File: config.mk
export PLATFORM = ihp-sg13g2
export DESIGN_NAME = fsm_control
export DESIGN_NICKNAME = d
export VERILOG_FILES = /design/src/rtl/fsm_control.sv
export SDC_FILE = /design/constraint.sdc
export NUM_CORES = 1
export LEC_CHECK = 0
export BUFFER_PORTS_ARGS = -buffer_cell sg13g2_buf_2
export CAP_MARGIN = 30
export CORE_MARGIN = 18
export CORE_UTILIZATION = 40
export DETAILED_ROUTE_END_ITERATION = 10
export PLACE_DENSITY_LB_ADDON = 0.2
export SYNTH_ARGS = -nofsm -noshare
export SYNTH_HDL_FRONTEND = slang
export SYNTH_SLANG_ARGS = --single-unit
export TNS_END_PERCENT = 50
File: constraint.sdc
create_clock -name clk -period 1.1 [get_ports clk]
set_input_delay 0.11 -clock clk [delete_from_list [all_inputs] [get_ports clk]]
set_output_delay 0.11 -clock clk [all_outputs]
set_load 0.01 [all_outputs]
File: src/rtl/fsm_control.sv
// Main control FSM for the FIFO datapath: sequences RESET/INIT/IDLE/ACTIVE/ERROR,
// holds the almost-empty/almost-full thresholds and a sticky per-FIFO error record.
module fsm_control #(
  parameter int N            = 5,
  parameter int UMB_W        = 3,
  parameter int UMB_BAJO_RST = 1,
  parameter int UMB_ALTO_RST = 6
) (
  input  logic             clk,
  input  logic             reset_L,
  input  logic             init,
  input  logic [UMB_W-1:0] umbral_bajo_in,
  input  logic [UMB_W-1:0] umbral_alto_in,
  input  logic [N-1:0]     fifo_empty,
  input  logic [N-1:0]     fifo_error,
  output logic [4:0]       state,
  output logic             idle,
  output logic [UMB_W-1:0] umbral_bajo_out,
  output logic [UMB_W-1:0] umbral_alto_out,
  output logic             cfg_invalid,
  output logic [N-1:0]     error_out
);

  typedef enum logic [4:0] {
    ST_RESET  = 5'b00001,
    ST_INIT   = 5'b00010,
    ST_IDLE   = 5'b00100,
    ST_ACTIVE = 5'b01000,
    ST_ERROR  = 5'b10000
  } state_t;

  state_t           state_q, state_d;
  logic [UMB_W-1:0] umb_bajo_q, umb_bajo_d;
  logic [UMB_W-1:0] umb_alto_q, umb_alto_d;
  logic             cfg_invalid_q, cfg_invalid_d;
  logic [N-1:0]     error_q, error_d;

  logic cfg_valid;
  logic any_error;
  logic all_empty;

  assign cfg_valid = (umbral_bajo_in < umbral_alto_in);
  assign any_error = |fifo_error;
  assign all_empty = (fifo_empty == {N{1'b1}});

  always_comb begin
    state_d       = state_q;
    umb_bajo_d    = umb_bajo_q;
    umb_alto_d    = umb_alto_q;
    cfg_invalid_d = 1'b0;
    error_d       = error_q;

    // Threshold load is independent of the transition taken, so an INIT->ERROR
    // edge still captures a valid pair.
    if (state_q == ST_INIT) begin
      if (cfg_valid) begin
        umb_bajo_d = umbral_bajo_in;
        umb_alto_d = umbral_alto_in;
      end else begin
        cfg_invalid_d = 1'b1;
      end
    end

    if (state_q == ST_RESET) begin
      state_d = ST_INIT;
    end else begin
      error_d = error_q | fifo_error;
      if (any_error) begin
        state_d = ST_ERROR;
      end else begin
        case (state_q)
          ST_INIT: begin
            if (!init && cfg_valid) state_d = ST_IDLE;
            else                    state_d = ST_INIT;
          end
          ST_IDLE: begin
            if (init)            state_d = ST_INIT;
            else if (!all_empty) state_d = ST_ACTIVE;
            else                 state_d = ST_IDLE;
          end
          ST_ACTIVE: begin
            if (init)           state_d = ST_INIT;
            else if (all_empty) state_d = ST_IDLE;
            else                state_d = ST_ACTIVE;
          end
          ST_ERROR: state_d = ST_ERROR;
          default:  state_d = ST_RESET;
        endcase
      end
    end
  end

  always_ff @(posedge clk) begin
    if (!reset_L) begin
      state_q       <= ST_RESET;
      umb_bajo_q    <= UMB_W'(UMB_BAJO_RST);
      umb_alto_q    <= UMB_W'(UMB_ALTO_RST);
      cfg_invalid_q <= 1'b0;
      error_q       <= '0;
    end else begin
      state_q       <= state_d;
      umb_bajo_q    <= umb_bajo_d;
      umb_alto_q    <= umb_alto_d;
      cfg_invalid_q <= cfg_invalid_d;
      error_q       <= error_d;
    end
  end

  assign state           = state_q;
  assign idle            = state_q[2];
  assign umbral_bajo_out = umb_bajo_q;
  assign umbral_alto_out = umb_alto_q;
  assign cfg_invalid     = cfg_invalid_q;
  assign error_out       = error_q;

endmodule

==> flow_metrics.env, run 1 <==
export IMPL_timing_critical_path_fanout_max=6
export IMPL_synth_comb_area_leader="simple AND/OR/NAND/NOR gates"
export IMPL_htreeDepth=2
export IMPL_final_layout_size_suffix_gt1_share_pct=25.8
export IMPL_clock_fmax_mhz=991
export IMPL_period_share_pct=91.7
export IMPL_drt_total_wl_mm=3.69
export IMPL_clock_skew_ns=0.00624
export IMPL_antenna_left=0
export IMPL_synth_seq_cells=17
export IMPL_critical_path_cell_chain="nor4_2 > nand3_1 > a21oi_2 > buf_8 > mux2_1"
export IMPL_max_cap_viol_count=0
export IMPL_yosys_area_top_type="sg13g2_dfrbpq_1"
export IMPL_p_leak_uw=0.129
export IMPL_timing_hold_worst_class="in2reg"
export IMPL_fanout_violations=0
export IMPL_dp_final_hpwl_mm=3.04
export IMPL_clock_tree_buffer_depth=2
export IMPL_yosys_area_share_xor_xnor_pct=1.66
export IMPL_timing_final_max_slew_violations=0
export IMPL_syn_inst=109
export IMPL_num_tap_cells=0
export IMPL_cts_sink_count=17
export IMPL_timing_final_setup_violations=0
export IMPL_synth_compound_gate_area_share_pct=12.7
export IMPL_outcome="complete, no violations"
export IMPL_setup_repair_after_global_routing_missed_its_margin="false"
export IMPL_layout_nets=196
export IMPL_holdCritStartpoint="fifo_error[2]"
export IMPL_finalHoldViolations=0
export IMPL_floorplan_initialDensity_pct=41.3
export IMPL_post_cts_resize_count=0
export IMPL_multiInputGateArea_um2=851
export IMPL_final_setup_tns_ns=0
export IMPL_floorplan_die_height_um=102
export IMPL_timing_critical_path_slowest_stage_cell="sg13g2_dfrbpq_1"
export IMPL_clock_latency_ns=0.19
export IMPL_rr_worst_depth=5
export IMPL_synth_yosys_seq_area_share_pct=47.7
export IMPL_cts_root_buf="sg13g2_buf_2"
export IMPL_die_area_um2=10400
export IMPL_end_kind="flip-flop"
export IMPL_routedWlPerCell_um=20.7
export IMPL_clock_buffers_created_by_tritoncts=5
export IMPL_ir_worst_vdd_mv=4.87
export IMPL_global_route_overflow_total=0
export IMPL_sequential_cell_area_um2=833
export IMPL_count_of_buffers_added_by_post_cts_timing_repair_for_setup=0
export IMPL_min_delay_worst_endpoint="error_out[2]$_SDFFE_PN0N_"
export IMPL_maxSlewHeadroom_pct=91.1
export IMPL_clock_pin_transition_on_the_worst_setup_and_hold_timing_paths_ns=0.06
export IMPL_syn_avg_cell_area_um2=16.0
export IMPL_totalPowerFinal_uw=1270
export IMPL_placementRows=17
export IMPL_die_w_um=102
export IMPL_post_synth_mux_area_share_pct=6.23
export IMPL_grt_antenna_before_repair=0
export IMPL_core_um2=4230
export IMPL_slowest_delay_ns=0.21
export IMPL_period_needed_ns=1.01
export IMPL_drt_iter0_drc=55
export IMPL_largest_net_degree_at_the_start_of_global_routing=9
export IMPL_vias_per_cell=5.08
export IMPL_first_global_vias=943
export IMPL_grt_first_pass_wirelength_mm=5.75
export IMPL_num_vias=904
export IMPL_timing_critical_path_required_ns=1.17
export IMPL_fillerInstances=252
export IMPL_gp_routability_congestion=0.507
export IMPL_tightest_slew_ns=0.223
export IMPL_mappedNetlistArea_um2=1750
export IMPL_timing_critical_path_from_type="flip-flop"
export IMPL_num_antenna_cells=0
export IMPL_power_per_cell_area_nw_per_um2=546
export IMPL_synth_warning_count=1
export IMPL_count_of_hold_fix_buffers_inserted_at_cts=0
export IMPL_drt_first_pass_iters=4
export IMPL_area_delta_synth_final_pct=33.5
export IMPL_cp_data_arrival_time_ns=1.08
export IMPL_ff2ff_setup_slack_ns=0.09
export IMPL_placement_io_buffers=36
export IMPL_synth_simple_gate_area_share_pct=28.1
export IMPL_detail_route_drc_violations=0
export IMPL_grt_use_total_pct=5.13
export IMPL_distinct_cell_type_count_of_the_synthesized_netlist=24
export IMPL_ios=37
export IMPL_synth_top_area_share_pct=47.7
export IMPL_timing_setup_critical_path_class="reg2reg"
export IMPL_r2r_end="umbral_bajo_out[1]$_SDFFE_PN0P_"
export IMPL_holdPathStages=3
export IMPL_tritoncts="built"
export IMPL_crit_reg2reg_launch="state[2]$_SDFF_PP0_"
export IMPL_ys_top_cells_by_area="sg13g2_dfrbpq_1 (48%), sg13g2_mux2_1 (6.2%), sg13g2_and2_1 (4.2%)"
-- cell usage in the layout, fill, tap and decap left out --
master,Yosys,final
sg13g2_buf_2,1,42
sg13g2_dfrbpq_1,17,17
sg13g2_tiehi,1,17
sg13g2_nor2_1,10,10
sg13g2_buf_1,2,10
sg13g2_inv_1,6,9
sg13g2_nand2_1,9,9
sg13g2_and2_1,8,8
sg13g2_nand2b_1,7,7
sg13g2_a21oi_1,7,7
sg13g2_mux2_1,6,6
sg13g2_o21ai_1,5,5
sg13g2_a21o_1,4,4
sg13g2_nand3_1,4,4
sg13g2_nand3b_1,3,3
sg13g2_nand4_1,3,3
sg13g2_nor3_1,3,3
sg13g2_a22oi_1,3,3
sg13g2_nor4_2,2,2
sg13g2_nor4_1,2,2
sg13g2_xor2_1,2,2
sg13g2_or2_1,2,2
sg13g2_a21oi_2,1,1
sg13g2_a221oi_1,1,1
sg13g2_buf_8,0,1
-- metal layers --
layer | wire (µm) | track usage [%]
Metal5 | 9 | 0
Metal2 | 2190 | 14.0
Metal3 | 1400 | 7.23
Metal4 | 91 | 0.280
-- where the power goes --
part | total (µW) | switching (µW) | internal (µW)
combinational | 173 | 93.9 | 79.3
sequential | 862 | 12.2 | 850
clock | 238 | 140 | 98.4
-- cells in the mapped netlist, drive strengths merged --
| cell type | n |
|---|---|
| dfrbpq | 17 |
| nor2 | 10 |
| nand2 | 9 |
| a21oi | 8 |
| and2 | 8 |
| nand2b | 7 |
| inv | 6 |
| mux2 | 6 |
| o21ai | 5 |
| a21o | 4 |
| nand3 | 4 |
| nor4 | 4 |
| a22oi | 3 |
| buf | 3 |
| nand3b | 3 |
| nand4 | 3 |
| nor3 | 3 |
| or2 | 2 |
| xor2 | 2 |
| a221oi | 1 |
| tiehi | 1 |
-- through the flow --
step / area [µm²] / util (%) / worst slack (ns) / hold WS [ns] / instances
global route: 2330 / 55.2 / 0.0151 / 0.0928 / 178
CTS: 2300 / 54.5 / 0.0370 / 0.100 / 176
floorplan: 1860 / - / 0.0657 / 0.228 / 125
global placement: 2240 / 53.0 / 0.102 / 0.271 / 168
finish: 2330 / 55.2 / 0.0913 / 0.109 / 178
detailed placement: 2240 / 53.0 / 0.0565 / 0.277 / 168
-- state kept, by name, summed over array words and instances, names as in the netlist --
register / flops
cfg_invalid: 1
umbral_bajo_out: 3
umbral_alto_out: 3
error_out: 5
state: 5
-- worst max-delay path: cells and delay by family (launching register included) --
family                 cells  cell delay, ns
flip-flops                 1            0.21
buffers and inverters      1            0.10
AO/OA/AOI/OAI              1            0.11
multiplexers               1            0.15
AND/OR/NAND/NOR            2            0.33
-- cells by family (layout without fill, tap and decap cells) --
group           count (synthesis)  in the layout
compound gates                 21             21
xor+xnor                        2              2
buf+inv                         9             62
flops                          17             17
mux                             6              6
other cells                     1             17
simple gates                   53             53
-- final cells by class --
type	instances	share of cell area [%]
clock buffer	5	1.94
clock inverter	3	0.700
inverter	6	1.40
multi-input combinational	82	36.5
sequential	17	35.7
tie	17	5.29
timing repair buffer	48	18.5
-- worst max path at each step --
stage,from,endpoint
global route,state[0]$_SDFF_PN1_,state[0]$_SDFF_PN1_
CTS,state[2]$_SDFF_PP0_,umbral_bajo_out[2]$_SDFFE_PN0P_
detailed placement,state[2]$_SDFF_PP0_,umbral_alto_out[1]$_SDFFE_PN1P_
global placement,state[2]$_SDFF_PP0_,umbral_bajo_out[0]$_SDFFE_PN1P_
finish,state[2]$_SDFF_PP0_,umbral_bajo_out[1]$_SDFFE_PN0P_
floorplan,state[2]$_SDFF_PP0_,umbral_bajo_out[0]$_SDFFE_PN1P_
Power figures use the tool's default switching activity.
==> run 2: changes to the inputs <==
--- a/config.mk
+++ b/config.mk
@@ -5,11 +5,11 @@
 export SDC_FILE = /design/constraint.sdc
 export NUM_CORES = 1
 export LEC_CHECK = 0
-export BUFFER_PORTS_ARGS = -buffer_cell sg13g2_buf_2
 export CAP_MARGIN = 30
 export CORE_MARGIN = 18
 export CORE_UTILIZATION = 40
 export DETAILED_ROUTE_END_ITERATION = 10
+export DONT_BUFFER_PORTS = 1
 export PLACE_DENSITY_LB_ADDON = 0.2
 export SYNTH_ARGS = -nofsm -noshare
 export SYNTH_HDL_FRONTEND = slang
==> flow_metrics.env, run 2 (synthesis results as in run 1) <==
export IMPL_area_delta_synth_final_pct=16.2
export IMPL_timing_hold_worst_class="in2reg"
export IMPL_timing_critical_path_from_type="flip-flop"
export IMPL_antenna_left=0
export IMPL_utilization_pct=48.0
export IMPL_layout_nets=160
export IMPL_ios=37
export IMPL_drt_iter0_drc=48
export IMPL_core_um2=4230
export IMPL_die_area_um2=10400
export IMPL_clock_buffers_created_by_tritoncts=5
export IMPL_cp_data_arrival_time_ns=1.08
export IMPL_min_delay_worst_endpoint="cfg_invalid$_SDFF_PN0_"
export IMPL_first_global_vias=804
export IMPL_final_layout_size_suffix_gt1_share_pct=8.45
export IMPL_num_tap_cells=0
export IMPL_critPathTopFamily="simple AND/OR/NAND/NOR gates"
export IMPL_drt_first_pass_iters=4
export IMPL_fillerInstances=267
export IMPL_timing_final_max_slew_violations=0
export IMPL_end_kind="flip-flop"
export IMPL_holdCritStartpoint="reset_L"
export IMPL_tritoncts="built"
export IMPL_timing_final_setup_violations=0
export IMPL_max_cap_viol_count=0
export IMPL_holdPathStages=2
export IMPL_slowest_delay_ns=0.23
export IMPL_die_w_um=102
export IMPL_largest_net_degree_at_the_start_of_global_routing=20
export IMPL_power_per_cell_area_nw_per_um2=605
export IMPL_drt_total_wl_mm=3.41
export IMPL_htreeDepth=2
export IMPL_finalHoldViolations=0
export IMPL_ir_worst_vdd_mv=3.56
export IMPL_critical_path_cell_chain="nor4_2 > nand3_1 > a21oi_2 > buf_8 > mux2_1"
export IMPL_maxSlewHeadroom_pct=93.9
export IMPL_gp_routability_congestion=0.480
export IMPL_num_vias=791
export IMPL_timing_critical_path_slowest_stage_cell="sg13g2_dfrbpq_1"
export IMPL_multiInputGateArea_um2=865
export IMPL_dp_final_hpwl_mm=2.79
export IMPL_timing_critical_path_buf_inv=1
export IMPL_clock_latency_ns=0.19
export IMPL_floorplan_initialDensity_pct=41.3
export IMPL_p_leak_uw=0.141
export IMPL_sequential_cell_area_um2=833
export IMPL_routedWlPerCell_um=24.0
export IMPL_floorplan_die_height_um=102
export IMPL_timing_critical_path_required_ns=1.17
export IMPL_outcome="complete, no violations"
export IMPL_num_antenna_cells=0
export IMPL_setup_repair_after_global_routing_missed_its_margin="false"
export IMPL_cts_root_buf="sg13g2_buf_2"
export IMPL_layout_common_cells="sg13g2_dfrbpq_1 (17), sg13g2_tiehi (17), sg13g2_nor2_1 (10)"
export IMPL_clock_pin_transition_on_the_worst_setup_and_hold_timing_paths_ns=0.06
export IMPL_grt_first_pass_wirelength_mm=5.26
export IMPL_final_setup_tns_ns=0
export IMPL_ff2ff_setup_slack_ns=0.09
export IMPL_timing_critical_path_fanout_max=6
export IMPL_placement_io_buffers=0
export IMPL_routed_wl_metal3_mm=1.37
export IMPL_placementRows=17
export IMPL_metal4_length_um=34
export IMPL_period_share_pct=91.9
export IMPL_cts_sink_count=17
export IMPL_crit_reg2reg_launch="state[3]$_SDFF_PP0_"
export IMPL_grt_antenna_before_repair=0
export IMPL_route_layer_metal2_wl_mm=2.01
export IMPL_rr_worst_depth=5
export IMPL_period_needed_ns=1.01
export IMPL_clock_skew_ns=0.0103
export IMPL_global_route_overflow_total=0
export IMPL_timing_setup_critical_path_class="reg2reg"
export IMPL_clock_tree_buffer_depth=2
export IMPL_fanout_violations=0
export IMPL_detail_route_drc_violations=0
export IMPL_grt_use_total_pct=4.80
export IMPL_tightest_slew_ns=0.153
export IMPL_clock_fmax_mhz=989
export IMPL_vias_per_cell=5.57
export IMPL_r2r_end="umbral_bajo_out[1]$_SDFFE_PN0P_"
[run 2: changes by cell type in the layout (fill, tap and decap cells not counted)]
cell,delta
sg13g2_nor4_1,-1
sg13g2_nand2_1,-1
sg13g2_nor4_2,+1
sg13g2_nand2_2,+1
sg13g2_buf_2,-36
sg13g2_buf_1,-1
sg13g2_dlygate4sd3_1,+1
[run 2: power breakdown]
group / internal (µW) / switching, µW
logic: 52.5 / 67.4
registers: 850 / 19.8
clock network: 98.3 / 140
[run 2: timing repair]
action | 4_1_cts | 5_1_grt
endpoints found under the hold margin | 0 | 1
gates resized for setup | 0 | 2
hold buffers | 0 | 1
setup buffers | 0 | 1
setup endpoints to repair | 0 | 13
[run 2: worst register-to-register path: cells and delay by family (launching register included)]
| family | cells | stage delay [ns] |
|---|---|---|
| AO/OA/AOI/OAI | 1 | 0.10 |
| buffers and inverters | 1 | 0.10 |
| flip-flops | 1 | 0.23 |
| multiplexers | 1 | 0.15 |
| AND/OR/NAND/NOR | 2 | 0.31 |
[run 2: metal layers]
layer	GRT usage (%)	share of wire, %
Metal5	0	0
Metal3	7.30	40
Metal4	0	1.0
Metal2	12.7	59
[run 2: how the worst max path moves through the flow]
stage	start	end	slack, ns	cells past startpoint
5_1_grt	state[3]$_SDFF_PP0_	state[1]$_SDFF_PN0_	0.02	5
3_5_place_dp	state[3]$_SDFF_PP0_	umbral_alto_out[0]$_SDFFE_PN0P_	0.06	4
3_3_place_gp	state[2]$_SDFF_PP0_	state[3]$_SDFF_PP0_	0.07	5
4_1_cts	state[3]$_SDFF_PP0_	umbral_bajo_out[1]$_SDFFE_PN0P_	0.04	4
2_1_floorplan	state[2]$_SDFF_PP0_	umbral_bajo_out[0]$_SDFFE_PN1P_	0.07	4
6_report	state[3]$_SDFF_PP0_	umbral_bajo_out[1]$_SDFFE_PN0P_	0.09	5
[run 2: final cells by class]
cell class                      instances  share of cell area (%)
Timing Repair Buffer                   12                    5.63
Inverter                                6                    1.61
Multi-Input combinational cell         82                    42.6
Clock buffer                            5                    2.23
Tie cell                               17                    6.08
Sequential cell                        17                    41.0
Clock inverter                          3                   0.804
[run 2: stage by stage]
| step | cells | hold slack, ns | power, µW | setup WS, ns | area, µm² |
|---|---|---|---|---|---|
| 6_report | 142 | 0.0206 | 1230 | 0.0891 | 2030 |
| 5_1_grt | 142 | 0.00629 | 1290 | 0.0186 | 2030 |
| 4_1_cts | 140 | 0.0105 | 1240 | 0.0390 | 1980 |
| 3_5_place_dp | 132 | 0.211 | 996 | 0.0637 | 1910 |
| 3_3_place_gp | 132 | 0.209 | 994 | 0.0730 | 1910 |
| 2_1_floorplan | 125 | 0.228 | 965 | 0.0657 | 1860 |
==> run 3: changes to the inputs <==
--- a/config.mk
+++ b/config.mk
@@ -6,7 +6,6 @@
 export NUM_CORES = 1
 export LEC_CHECK = 0
 export CAP_MARGIN = 30
-export CORE_MARGIN = 18
 export CORE_UTILIZATION = 40
 export DETAILED_ROUTE_END_ITERATION = 10
 export DONT_BUFFER_PORTS = 1
==> flow_metrics.env, run 3 (synthesis results as in run 1) <==
export IMPL_outcome="complete, no violations"
export IMPL_period_share_pct=92.5
export IMPL_drt_first_pass_iters=4
export IMPL_cp_data_arrival_time_ns=1.10
export IMPL_timing_critical_path_required_ns=1.18
export IMPL_timing_setup_critical_path_class="reg2reg"
export IMPL_final_common_cell="sg13g2_tiehi"
export IMPL_timing_final_setup_violations=0
export IMPL_holdPathStages=2
export IMPL_htreeDepth=2
export IMPL_ios=37
export IMPL_maxSlewHeadroom_pct=92.2
export IMPL_end_kind="flip-flop"
export IMPL_layout_cell_area_non_filler_um2=2080
export IMPL_sequential_cell_area_um2=835
export IMPL_grt_use_total_pct=5.07
export IMPL_floorplan_initialDensity_pct=41.3
export IMPL_routed_wl_metal3_mm=1.42
export IMPL_die_area_um2=10200
export IMPL_vias_per_cell=5.71
export IMPL_antenna_left=0
export IMPL_fanout_violations=0
export IMPL_timing_critical_path_fanout_max=5
export IMPL_tightest_slew_ns=0.195
export IMPL_postLayoutSetupSlackWorst_ns=0.0828
export IMPL_r2r_end="umbral_alto_out[2]$_SDFFE_PN1P_"
export IMPL_drt_total_wl_mm=3.59
export IMPL_floorplan_die_height_um=101
export IMPL_timing_critical_path_slowest_stage_cell="sg13g2_dfrbpq_2"
export IMPL_global_route_overflow_total=0
export IMPL_timing_hold_worst_class="in2reg"
export IMPL_placementRows=17
export IMPL_critPathTopFamily="simple AND/OR/NAND/NOR gates"
export IMPL_layout_nets=163
export IMPL_clock_fmax_mhz=983
export IMPL_holdCritStartpoint="reset_L"
export IMPL_rr_worst_depth=5
export IMPL_crit_reg2reg_launch="state[3]$_SDFF_PP0_"
export IMPL_cts_sink_count=17
export IMPL_layoutNonFillerInstCount=145
export IMPL_metal4_length_um=61
export IMPL_clock_pin_transition_on_the_worst_setup_and_hold_timing_paths_ns=0.06
export IMPL_max_cap_viol_count=0
export IMPL_multiInputGateArea_um2=876
export IMPL_final_hold_worst_slack_ns=0.0253
export IMPL_num_antenna_cells=0
export IMPL_largest_net_degree_at_the_start_of_global_routing=20
export IMPL_ir_worst_vdd_mv=3.15
export IMPL_clock_skew_ns=0.00632
export IMPL_postPlaceCellArea_um2=1910
export IMPL_layout_common_cells="sg13g2_tiehi (17), sg13g2_dfrbpq_1 (16), sg13g2_nor2_1 (10), sg13g2_buf_1 (10), sg13g2_inv_1 (9)"
export IMPL_routedWlPerCell_um=24.8
export IMPL_critical_path_cell_chain="nor4_2 > nand3_1 > a21oi_2 > buf_8 > mux2_1"
export IMPL_placement_io_buffers=0
export IMPL_timing_critical_path_buf_inv=1
export IMPL_clock_buffers_created_by_tritoncts=5
export IMPL_drt_iter0_drc=39
export IMPL_fillerInstances=264
export IMPL_timing_critical_path_from_type="flip-flop"
export IMPL_place_ws_ns=0.0248
export IMPL_final_layout_size_suffix_gt1_share_pct=10.3
export IMPL_timing_critical_path_from="state[3]$_SDFF_PP0_"
export IMPL_power_per_cell_area_nw_per_um2=597
export IMPL_min_delay_worst_endpoint="state[2]$_SDFF_PP0_"
export IMPL_area_delta_synth_final_pct=18.8
export IMPL_timing_final_max_slew_violations=0
export IMPL_ff2ff_setup_slack_ns=0.08
export IMPL_period_needed_ns=1.02
export IMPL_detail_route_drc_violations=0
export IMPL_slowest_delay_ns=0.22
export IMPL_dp_final_hpwl_mm=2.80
export IMPL_route_layer_metal2_wl_mm=2.11
export IMPL_grt_antenna_before_repair=0
export IMPL_clock_latency_ns=0.19
export IMPL_p_leak_uw=0.140
export IMPL_core_um2=4230
export IMPL_grt_first_pass_wirelength_mm=5.54
export IMPL_cts_root_buf="sg13g2_buf_2"
export IMPL_dpl_cell_count=132
export IMPL_clock_tree_buffer_depth=2
export IMPL_num_tap_cells=0
export IMPL_tritoncts="built"
export IMPL_first_global_vias=828
export IMPL_num_vias=828
export IMPL_gp_routability_congestion=0.486
export IMPL_finalHoldViolations=0
export IMPL_die_w_um=101
[run 3: cell types whose count changed in the layout (fill, tap and decap cells not counted), sizes merged]
cell / change
buf: +2
dlygate4sd3: +1
[run 3: area by class of cell]
class | instances | area share, %
timing repair buffer | 15 | 7.08
clock buffer | 5 | 2.19
inverter | 6 | 1.57
multi-input combinational | 82 | 42.2
clock inverter | 3 | 0.787
sequential | 17 | 40.2
tie | 17 | 5.94
[run 3: how the worst max path moves through the flow]
stage	slack, ns	cells after the start	endpoint
floorplan	0.07	4	umbral_bajo_out[0]$_SDFFE_PN1P_
CTS	0.06	5	state[3]$_SDFF_PP0_
finish	0.08	5	umbral_alto_out[2]$_SDFFE_PN1P_
global route	-0.002	6	state[1]$_SDFF_PN0_
global placement	0.08	4	umbral_bajo_out[0]$_SDFFE_PN1P_
detailed placement	0.02	4	umbral_alto_out[2]$_SDFFE_PN1P_
[run 3: timing repair]
item | CTS | global route
setup endpoints to repair | 1 | 14
endpoints found under the hold margin | 1 | 1
pin swaps | 0 | 2
resized for setup | 0 | 5
setup buffers | 2 | 1
hold buffers | 1 | 1
[run 3: worst reg2reg max path: stages, from the launching register on]
cell,delay [ns]
sg13g2_dfrbpq_2,0.22
sg13g2_nor4_2,0.17
sg13g2_nand3_1,0.15
sg13g2_a21oi_2,0.11
sg13g2_buf_8,0.10
sg13g2_mux2_1,0.16
[run 3: report_power, final]
group / total (µW) / internal, µW / switching [µW]
Sequential: 873 / 851 / 22.1
Combinational: 123 / 55.2 / 68.1
Clock: 243 / 98.4 / 145
[run 3: layer usage]
| metal | track usage (%) | part of all wire (%) | vias to the layer above |
|---|---|---|---|
| Metal2 | 14.0 | 59 | 373 |
| Metal4 | 0 | 1.7 | 0 |
| Metal3 | 7.22 | 40 | 10 |
| Metal5 | 0 | 0 | - |
| Metal1 | - | - | 445 |
[run 3: stage by stage]
step                      power, µW  utilization [%]  setup TNS (ns)
final                          1240             49.1               0
after detailed placement        997             45.3               0
after CTS                      1240             47.9               0
after floorplan                 965                -               0
after global placement          993             45.3               0
after global routing           1300             49.1        -0.00220
